## config.mk

```make
export PLATFORM = asap7
export DESIGN_NAME = uart_frame_router
export DESIGN_NICKNAME = d
export VERILOG_FILES = /design/src/rtl/uart_frame_router.sv
export SDC_FILE = /design/constraint.sdc
export NUM_CORES = 1
export LEC_CHECK = 0
export BUFFER_PORTS_ARGS = -buffer_cell BUFx4_ASAP7_75t_R
export CAP_MARGIN = 0
export CORE_MARGIN = 3
export CORE_UTILIZATION = 50
export CORNER = TC
export CTS_CLUSTER_SIZE = 24
export DETAILED_ROUTE_END_ITERATION = 12
export PLACE_DENSITY = 0.78
export REMOVE_ABC_BUFFERS = 1
export SETUP_SLACK_MARGIN = 50.0
export SLEW_MARGIN = 5
export SYNTH_ARGS = -nofsm -noshare
export SYNTH_HDL_FRONTEND = slang
export SYNTH_SLANG_ARGS = --single-unit
```

## constraint.sdc

```tcl
# times in ps, capacitances in fF
create_clock -name clk -period 700 [get_ports clk]
set_clock_uncertainty 5 [all_clocks]
set_input_delay 105 -clock clk [delete_from_list [all_inputs] [get_ports clk]]
set_output_delay 105 -clock clk [all_outputs]
set_load 2 [all_outputs]
```

## src/rtl/uart_frame_router.sv

```systemverilog
// Framed-byte router: parses SOF/CMD/LEN/payload/CSUM frames from a UART byte
// stream and forwards payload through a shared channel-tagged FIFO.
module uart_frame_router #(
  parameter int N_CH    = 2,
  parameter int DEPTH   = 16,
  parameter int CSUM_EN = 1,
  parameter int TO_CYC  = 100000
) (
  input  logic             clk,
  input  logic             rst,
  input  logic [7:0]       rx_data,
  input  logic             rx_valid,
  output logic [7:0]       out_data,
  output logic [N_CH-1:0]  out_valid,
  input  logic [N_CH-1:0]  out_ready,
  output logic [7:0]       cmd,
  output logic [15:0]      rx_cnt,
  output logic             frame_done,
  output logic             frame_err,
  output logic [2:0]       err_code,
  output logic             busy
);

  localparam int CH_W = (N_CH > 1) ? $clog2(N_CH) : 1;
  localparam int AW   = $clog2(DEPTH);
  localparam int TW   = $clog2(TO_CYC + 1);
  localparam logic [7:0] SOF_BYTE = 8'h55;

  typedef enum logic [2:0] {
    ST_IDLE    = 3'd0,
    ST_CMD     = 3'd1,
    ST_LEN_H   = 3'd2,
    ST_LEN_L   = 3'd3,
    ST_PAYLOAD = 3'd4,
    ST_CSUM    = 3'd5
  } state_t;

  function automatic logic [7:0] csum_step(input logic [7:0] acc, input logic [7:0] b);
    return acc ^ b;
  endfunction

  // Error priority: overflow > bad channel > checksum.
  function automatic logic [2:0] err_pick(input logic ovf, input logic bad, input logic csum);
    logic [2:0] code;
    if (ovf) begin
      code = 3'd4;
    end else if (bad) begin
      code = 3'd2;
    end else if (csum) begin
      code = 3'd1;
    end else begin
      code = 3'd0;
    end
    return code;
  endfunction

  state_t              state_r;
  logic [7:0]          cmd_r;
  logic [7:0]          len_h_r;
  logic [15:0]         len_r;
  logic [15:0]         rx_cnt_r;
  logic [7:0]          csum_r;
  logic                bad_ch_r;
  logic                ovf_r;
  logic                csum_bad_r;
  logic                done_r;
  logic                err_r;
  logic [2:0]          err_code_r;
  logic [TW-1:0]       idle_cnt_r;

  logic [CH_W+7:0]     mem_r [DEPTH];
  logic [AW-1:0]       wr_ptr_r;
  logic [AW-1:0]       rd_ptr_r;
  logic [AW:0]         count_r;

  logic                empty_s;
  logic                full_s;
  logic [CH_W-1:0]     head_ch_s;
  logic [7:0]          head_data_s;
  logic [N_CH-1:0]     out_valid_s;
  logic                pop_s;
  logic                pay_s;
  logic                push_s;
  logic                drop_s;
  logic                mism_s;
  logic                timeout_s;

  // FIFO status, head decode, push/pop/drop qualification.
  always_comb begin
    empty_s     = (count_r == {(AW+1){1'b0}});
    full_s      = (count_r == (AW+1)'(DEPTH));
    {head_ch_s, head_data_s} = mem_r[rd_ptr_r];
    out_valid_s = '0;
    for (int i = 0; i < N_CH; i++) begin
      out_valid_s[i] = !empty_s && (head_ch_s == CH_W'(i));
    end
    pop_s     = |(out_valid_s & out_ready);
    pay_s     = rx_valid && (state_r == ST_PAYLOAD) && !bad_ch_r;
    push_s    = pay_s && (!full_s || pop_s);
    drop_s    = pay_s && full_s && !pop_s;
    mism_s    = (rx_data != csum_r);
    timeout_s = (state_r != ST_IDLE) && !rx_valid && (idle_cnt_r == TW'(TO_CYC - 1));
  end

  assign out_valid  = out_valid_s;
  assign out_data   = empty_s ? 8'h00 : head_data_s;
  assign busy       = (state_r != ST_IDLE) || !empty_s;
  assign cmd        = cmd_r;
  assign rx_cnt     = rx_cnt_r;
  assign frame_done = done_r;
  assign frame_err  = err_r;
  assign err_code   = err_code_r;

  // FIFO storage; contents are don't-care while the occupancy count says empty.
  always_ff @(posedge clk) begin
    if (push_s) begin
      mem_r[wr_ptr_r] <= {cmd_r[CH_W-1:0], rx_data};
    end
  end

  // FIFO pointers and occupancy.
  always_ff @(posedge clk) begin
    if (rst) begin
      wr_ptr_r <= {AW{1'b0}};
      rd_ptr_r <= {AW{1'b0}};
      count_r  <= {(AW+1){1'b0}};
    end else begin
      if (push_s) begin
        wr_ptr_r <= wr_ptr_r + AW'(1);
      end
      if (pop_s) begin
        rd_ptr_r <= rd_ptr_r + AW'(1);
      end
      case ({push_s, pop_s})
        2'b10:   count_r <= count_r + (AW+1)'(1);
        2'b01:   count_r <= count_r - (AW+1)'(1);
        default: count_r <= count_r;
      endcase
    end
  end

  // Frame parser FSM with registered status outputs and inter-byte timeout.
  always_ff @(posedge clk) begin
    if (rst) begin
      state_r    <= ST_IDLE;
      cmd_r      <= 8'h00;
      len_h_r    <= 8'h00;
      len_r      <= 16'h0000;
      rx_cnt_r   <= 16'h0000;
      csum_r     <= 8'h00;
      bad_ch_r   <= 1'b0;
      ovf_r      <= 1'b0;
      csum_bad_r <= 1'b0;
      done_r     <= 1'b0;
      err_r      <= 1'b0;
      err_code_r <= 3'd0;
      idle_cnt_r <= {TW{1'b0}};
    end else begin
      done_r <= 1'b0;
      err_r  <= 1'b0;
      if (rx_valid || (state_r == ST_IDLE) || timeout_s) begin
        idle_cnt_r <= {TW{1'b0}};
      end else begin
        idle_cnt_r <= idle_cnt_r + TW'(1);
      end

      if (timeout_s) begin
        err_r      <= 1'b1;
        err_code_r <= 3'd3;
        state_r    <= ST_IDLE;
      end else if (rx_valid) begin
        case (state_r)
          ST_IDLE: begin
            if (rx_data == SOF_BYTE) begin
              state_r    <= ST_CMD;
              rx_cnt_r   <= 16'h0000;
              err_code_r <= 3'd0;
              bad_ch_r   <= 1'b0;
              ovf_r      <= 1'b0;
              csum_bad_r <= 1'b0;
              csum_r     <= 8'h00;
            end
          end
          ST_CMD: begin
            cmd_r    <= rx_data;
            bad_ch_r <= ({1'b0, rx_data[CH_W-1:0]} >= (CH_W+1)'(N_CH));
            csum_r   <= csum_step(csum_r, rx_data);
            state_r  <= ST_LEN_H;
          end
          ST_LEN_H: begin
            len_h_r <= rx_data;
            csum_r  <= csum_step(csum_r, rx_data);
            state_r <= ST_LEN_L;
          end
          ST_LEN_L: begin
            len_r  <= {len_h_r, rx_data};
            csum_r <= csum_step(csum_r, rx_data);
            if ({len_h_r, rx_data} != 16'h0000) begin
              state_r <= ST_PAYLOAD;
            end else if (CSUM_EN != 0) begin
              state_r <= ST_CSUM;
            end else begin
              state_r    <= ST_IDLE;
              done_r     <= 1'b1;
              err_r      <= (err_pick(ovf_r, bad_ch_r, csum_bad_r) != 3'd0);
              err_code_r <= err_pick(ovf_r, bad_ch_r, csum_bad_r);
            end
          end
          ST_PAYLOAD: begin
            rx_cnt_r <= rx_cnt_r + 16'd1;
            csum_r   <= csum_step(csum_r, rx_data);
            ovf_r    <= ovf_r | drop_s;
            if (rx_cnt_r + 16'd1 == len_r) begin
              if (CSUM_EN != 0) begin
                state_r <= ST_CSUM;
              end else begin
                state_r    <= ST_IDLE;
                done_r     <= 1'b1;
                err_r      <= (err_pick(ovf_r | drop_s, bad_ch_r, csum_bad_r) != 3'd0);
                err_code_r <= err_pick(ovf_r | drop_s, bad_ch_r, csum_bad_r);
              end
            end
          end
          ST_CSUM: begin
            csum_bad_r <= csum_bad_r | mism_s;
            state_r    <= ST_IDLE;
            done_r     <= 1'b1;
            err_r      <= (err_pick(ovf_r, bad_ch_r, csum_bad_r | mism_s) != 3'd0);
            err_code_r <= err_pick(ovf_r, bad_ch_r, csum_bad_r | mism_s);
          end
          default: begin
            state_r <= ST_IDLE;
          end
        endcase
      end
    end
  end

endmodule

```

# ---- After elaboration in Yosys (flattened, before gate mapping)
# Memories as Yosys holds them, arrays and structs flattened. A register that Yosys moved wholly into a read port is not among the register bits.
# Cells that the tools add are included.
dict set report classes {
  add_sub_neg 6
  eq_ne 15
  muxes 33
  bitwise_logic 7
  n_reduce_logical 45
}
# cell count
set op_table {}
lappend op_table {{$pmux W16 S2} 1}
lappend op_table {{$mux W3} 8}
lappend op_table {{$reduce_and A3 Y1} 6}
lappend op_table {{$add A17 B1 Y17 const B} 1}
lappend op_table {{$eq A17 B17 Y1 const B} 1}
lappend op_table {{$add A16 B1 Y16 const B} 1}
lappend op_table {{$eq A16 B16 Y1} 1}
lappend op_table {{$mux W16} 1}
lappend op_table {{$mux W8} 2}
lappend op_table {{$pmux W8 S2} 1}
lappend op_table {{$reduce_and A4 Y1} 4}
lappend op_table {{$reduce_bool A16 Y1} 1}
lappend op_table {{$pmux W3 S5} 1}
lappend op_table {{$reduce_bool A2 Y1} 6}
lappend op_table {{$pmux W5 S2} 1}
lappend op_table {{$logic_and A1 B1 Y1} 9}
lappend op_table {{$mux W1} 9}
lappend op_table {{$reduce_bool A3 Y1} 3}
lappend op_table {{$add A4 B1 Y4 const B} 2}
lappend op_table {{$eq A8 B7 Y1 const B} 1}
lappend op_table {{$mux W4} 2}
lappend op_table {{$ne A8 B8 Y1} 1}
lappend op_table {{$xor A8 B8 Y8} 1}
lappend op_table {{$eq A3 B2 Y1 const B} 2}
lappend op_table {{22 further kinds} 40}
dict set report word_totals {
  reg_bits 97
  ram_bits 144
  output_inout_bits 40
  mem_count 1
}
# memory words width rd rd_clocked_by_memory_dff write_ports line
set mem_list {}
lappend mem_list {mem_r 16 9 1 1 1 71} ;# logic [CH_W+7:0] mem_r [DEPTH];

# ---- Depth between registers and ports, before layout
# Gate-level depths: netlist of run 1.
dict set report logic_depth {
  depth_word 13
  ltp_mapped 14
  mapped_depth_nobuf 13
}

# ---- Worst setup path before layout of run 1
# Ideal clock, no wire load.
dict set report synth_path {
  kind {register to register}
  startpoint {register (tool-made name)}
  endpoint {register count_r[3]}
  setup_ps 19.5
  t_arrival_ps 439.8
  t_required_ps 675.5
  slack_ps 235.7
  path_stages_with_launch 15
  path_cell_list {DFFHQNx1 > BUFx4f > AND2x2 > AO211x2 > AO33x2 > OR5x1 > AND2x2 > INVx2 > FAx1 > INVx1 > FAx1 > NAND2x1 > AO21x1 > AND4x1 > AO21x1}
}
# element line
set synth_lines {}
lappend synth_lines {{end signal: assignment} 126} ;# count_r <= {(AW+1){1'b0}};
lappend synth_lines {{end signal: assignment} 135} ;# 2'b10: count_r <= count_r + (AW+1)'(1);
lappend synth_lines {{end signal: assignment} 136} ;# 2'b01: count_r <= count_r - (AW+1)'(1);
lappend synth_lines {{end: declaration} 74} ;# logic [AW:0] count_r;

==> impl_results.md, run 1 <==
* Vias per std cell at 8.27
* Number of diodes at 0
* Slew Limit Fails at 104
* DPL Wire Length at 2.76 mm
* Routed len/inst at 2.56 microns
* Starting density of the core at 0.515
* Synth unique cells at 38
* Nature of the critical path endpoint: output port
* CTS buffer count at 30
* I/O pin count at 53
* Layout cell share with drive strength beyond 1 at 0.324
* Post-Syn Instances at 1,501
* Syn avg cell area at 0.125 sq um
* Post-CTS Hold Buffers at 0
* Die Y at 25.4 microns
* Die area at 645 sq um
* Number of cell rows at 70
* Final WS setup at 33.1 ps
* Finished Layout Cells at 1,626
* Area contributors post-synth: DFFHQNx1 38%, OA21x2 8.5%, OA211x2 6.3%
* XOR/XNOR Fraction of Synth Area at 0.0291
* Reg2reg end: mem_r[8][7]
* Hold Path Class: input pin to register
* Resize count post-CTS at 0
* P per Cell Area at 5450 nW/um^2
* GRT Total Usage at 0.0745
* Min Tclk post-route at 667 ps
* Synth top cells by count: 244 x DFFHQNx1, 169 x INVx1, 157 x OA21x2
* Compound-Gate Fraction of Synth Area at 0.252
* Post-CTS setup buffers at 0
* Crit path required time at 590 ps
* Largest family of logic cells by synthesized area: compound AO/OA/AOI/OAI gates
* Htree depth at 1
* Drt pass-1 iters at 4
* Root buffer cell: BUFx4
* R2R Setup Slk at 120 ps
* Largest net degree at the start of global routing at 129
* Cell taking the most area after synthesis: DFFHQNx1
* Setup violators final at 0
* Antenna Nets Post-Route at 0
* Placement Cell Area at 189 sq um
* Max-slew headroom at -0.220
* Max Root-Sink Buffers at 3
* Hold Violations, Final at 0
* Initial DRC count at 357
* Total routed wirelength at 4.16 mm
* Hold Slack at 34.8 ps
* Hold-critical path endpoint: frame_done
* Worst R2R Path Depth at 7
* # clock sinks at 244
* Final Util at 0.538
* Area Growth Syn to Fin at 4.45%
* TritonCTS clock tree: done
* Port bufs at 52
* Worst skew pair latency at 105 ps
* First-pass GRT wire length at 6.35 mm
* Count leader, synth: DFFHQNx1
* Fmax at 1500 MHz
* RSZ-0062 raised after global routing: no
* Synthesized cell area at 188 sq um
* Core area at 365 sq um
* Status: finished, violations left
* P_leak at 195 nW
* Failing checks: max-slew violations
* Ys async rst share at 0
* Placed cells at 1,571
* Sequential fraction of the synthesis area at 0.378
* Clock Pin Slew Worst Setup and Hold Paths at 16 ps
* Worst hold stages at 2
* Ys flop type: DFFHQNx1
* GRT overflow at 0
* Total Nets Final at 1,478
* Worst-path maximum fanout at 128
* Die X-Extent at 25.4 microns
* Ys Warns at 1
* Synth Register Bits at 244
* Area share of the largest cell type after synthesis at 0.378
* Worst Min Path Start: rx_valid
* RD Place Congestion at 0.578
* Startpoint class of the critical path: register
* Via Count at 13,400
* Vias in the first global route at 11,800
* DRC errors left at 0
* Simple-Gate Fraction of Synth Area at 0.246
* Tcrit/Tclk final at 0.953
* Post-route cell area at 196 sq um
* Worst vdd rail ir drop at 1720 uV
* Synthesized-area fraction occupied by adder cells at 0.00217
* Placement Setup Slack at 134 ps
* Worst Path Arrival at 557 ps
* Max-Cap Viols at 0
* Worst setup path category: register to output port
* Worst slew pin tran at 390 ps
placed cells by master (no fill, tap or decap), drive strengths merged, types with 4 or more instances in the layout:
cell    count
AO211       8
AO21       42
OR3       110
OAI21      16
OR2        15
AND2       36
AOI211     11
AND4       51
NOR3        5
OA211     101
XNOR2      19
OR5         7
BUF       111
AOI21      73
AND3       66
AND5        4
XOR2       15
INV       176
OR4        50
NOR2       27
NAND2     127
OA21      157
DFFHQN    244
through the flow:
stage / TNS (ps) / total power (W)
after CTS: 0 / 0.00107
final: 0 / 0.00107
after detailed placement: 0 / 0.000722
after global placement: 0 / 0.000721
after floorplan: -33489 / 0.000661
after global routing: 0 / 0.00110
registers in the layout, indices dropped and copies added, names as in the netlist, 3 cells and up, named ones only:
signal / flops
rd_ptr_r: 4
cmd: 8
len_r: 16
len_h_r: 8
state_r: 3
idle_cnt_r: 17
mem_r: 144
wr_ptr_r: 4
count_r: 5
err_code: 3
csum_r: 8
rx_cnt: 16
per-layer routing:
layer  GRT usage  wire, microns
M3         0.153           2050
M6             0              0
M5        0.0146            103
M7             0              0
M2         0.172           1540
M4        0.0187            467
report_power, final:
part	switching, W	total (W)	internal [W]
registers	0.0000126	0.000442	0.000429
clock network	0.000154	0.000359	0.000205
logic	0.000142	0.000270	0.000128
worst max-delay path, stage by stage, from the launching register on:
cell      delay (ps)
DFFHQNx3          86
BUFx6f            40
OA211x2           95
OR3x1             31
OA211x2           37
OA21x2            27
BUFx4             28
area by class of cell:
type	instances	area (sq um)
Inverter	172	7.58
Clock inverter	4	0.292
Timing Repair Buffer	60	6.12
Clock buffer	51	7.67
Sequential cell	244	71.2
Multi-Input combinational cell	955	99.6
Fill cell	1826	169
Tap cell	140	4.08
logic make-up after synthesis:
family          after synthesis
buf+inv                     302
simple gates                500
compound gates              419
fa+ha+maj                     2
flops                       244
xor+xnor                     34
worst max path at each step:
stage / from / endpoint / slack (ps) / depth (start not counted)
after floorplan: register / mem_r[4][5] / -351 / 6
after global placement: register / count_r[3] / 145 / 13
after detailed placement: register / count_r[3] / 134 / 13
after CTS: register / out_data[3] / 96 / 6
after global routing: register / out_data[2] / 66 / 6
final: register / out_data[2] / 33 / 6
Note: power is estimated with default switching activity, not from simulation.
==> run 2: changes to the inputs <==
- CORE_MARGIN: 3 -> 1
- CTS_CLUSTER_SIZE: 24 -> 28
- RECOVER_POWER: not set -> 25
==> impl_results.md, run 2 (same netlist as run 1, synthesis figures left out) <==
* Drt pass-1 iters at 4
* Multi-input logic area at 99.6 sq um
* DRC errors left at 0
* Initial DRC count at 340
* Hold Path Class: input pin to register
* Max-slew headroom at 0.305
* Clock Pin Slew Worst Setup and Hold Paths at 17 ps
* Post-route cell area at 197 sq um
* Top reg by flops: mem_r
* Min Tclk post-route at 618 ps
* Starting density of the core at 0.508
* WL M2 at 1.50 mm
* TritonCTS clock tree: done
* DPL Wire Length at 2.63 mm
* Die area at 458 sq um
* Resize count post-CTS at 0
* Worst-path maximum fanout at 48
* M4 routed WL at 464 microns
* M3 WL at 2.00 mm
* Final Util at 0.530
* CTS buffer count at 29
* Post-CTS Hold Buffers at 0
* Fillcell total at 1,838
* Core area at 371 sq um
* Max-Cap Viols at 0
* Root buffer cell: BUFx4
* P_leak at 194 nW
* Number of diodes at 0
* Most frequent cells in the layout: 243 x DFFHQNx1, 168 x INVx1, 157 x OA21x2
* Hold Violations, Final at 0
* Antenna Nets Post-Route at 0
* Largest regs: mem_r (144), idle_cnt_r (17)
* Combinational fraction of design power at 0.249
* Slew Limit Fails at 0
* Hold Slack at 33.9 ps
* P per Cell Area at 5380 nW/um^2
* Startpoint class of the critical path: register
* Switching share of power at 0.288
* Vias per std cell at 8.29
* Max Root-Sink Buffers at 3
* Total routed wirelength at 4.07 mm
* Reg area at 71.2 sq um
* Setup violators final at 0
* RSZ-0062 raised after global routing: no
* Total Nets Final at 1,481
* Status: completed
* Most common cell after layout, fill and taps aside: DFFHQNx1
* Layout cell share with drive strength beyond 1 at 0.325
* Tcrit/Tclk final at 0.882
* Worst skew pair latency at 105 ps
* GRT overflow at 0
* Port bufs at 52
* Via Count at 13,500
* First-pass GRT wire length at 6.26 mm
* # clock sinks at 244
* Worst vdd rail ir drop at 1740 uV
* I/O pin count at 53
* Overall Power at 0.00106 W
* Vias in the first global route at 11,800
* Switching Power at 0.000305 W
* Crit path required time at 590 ps
* Worst Path Arrival at 508 ps
* Nature of the critical path endpoint: output port
* Placement Cell Area at 189 sq um
* Htree depth at 1
* Die Y at 21.4 microns
* Seq pwr share at 0.421
* Die X-Extent at 21.4 microns
* Worst slew pin tran at 222 ps
* RD Place Congestion at 0.584
* Largest register FFs at 144
* Worst setup path category: register to output port
* Clock share of power at 0.330
* Routed len/inst at 2.50 microns
* Number of cell rows at 71
* Area Growth Syn to Fin at 4.49%
* Internal power at 0.000753 W
* GRT Total Usage at 0.105
* Fmax at 1620 MHz
* Worst Min Path Start: rx_valid
* Largest net degree at the start of global routing at 61
* Post-CTS setup buffers at 0
run 2: changes by cell type in the layout (fill, tap and decap cells not counted):
cell	before	now
BUFx8	28	26
INVx2	4	3
BUFx24	0	1
BUFx10	6	1
INVx3	4	2
BUFx4	55	54
BUFx6f	2	1
BUFx4f	5	12
BUFx3	6	11
BUFx2	9	11
run 2: path summary, 6_finish.rpt:
kind / to / slack (ps) / cells past startpoint
min: frame_done / 34 / 2
max reg2reg: count_r[3] / 125 / 13
min reg2reg: mem_r[2][8] / 48 / 1
max: out_data[3] / 82 / 6
run 2: critical path, stage by stage (launching register included):
cell	delay, ps
DFFHQNx1	107
INVx3	81
OA211x2	74
OR3x1	32
OA211x2	38
OA21x2	27
BUFx4	28
run 2: power by group through the flow:
stage	Combinational (W)	Sequential, W	Clock (W)
after floorplan	0.000193	0.000468	0
after global placement	0.000260	0.000458	0
after detailed placement	0.000261	0.000458	0
after CTS	0.000263	0.000445	0.000351
after global routing	0.000273	0.000445	0.000365
final	0.000264	0.000445	0.000350
run 2: per-stage QoR:
step | std cells | TNS (ps) | worst slack, ps
after global placement | 1577 | 0 | 114
after detailed placement | 1577 | 0 | 109
final | 1631 | 0 | 82.3
after CTS | 1631 | 0 | 61.8
after global routing | 1631 | 0 | 62.8
after floorplan | 1371 | -33489 | -351
run 2: area by class of cell:
cell class                 count  share of cell area
clock buffer                  53              0.0388
clock inverter                 1            0.000371
inverter                     172              0.0386
multi-input combinational    955               0.506
sequential                   244               0.362
tap                          142              0.0211
timing repair buffer          64              0.0325
run 2: per-layer routing:
| layer | global-route usage | share of wire |
|---|---|---|
| M6 | 0 | 0 |
| M3 | 0.216 | 0.49 |
| M7 | 0 | 0 |
| M5 | 0.0212 | 0.025 |
| M4 | 0.0186 | 0.11 |
| M2 | 0.251 | 0.37 |
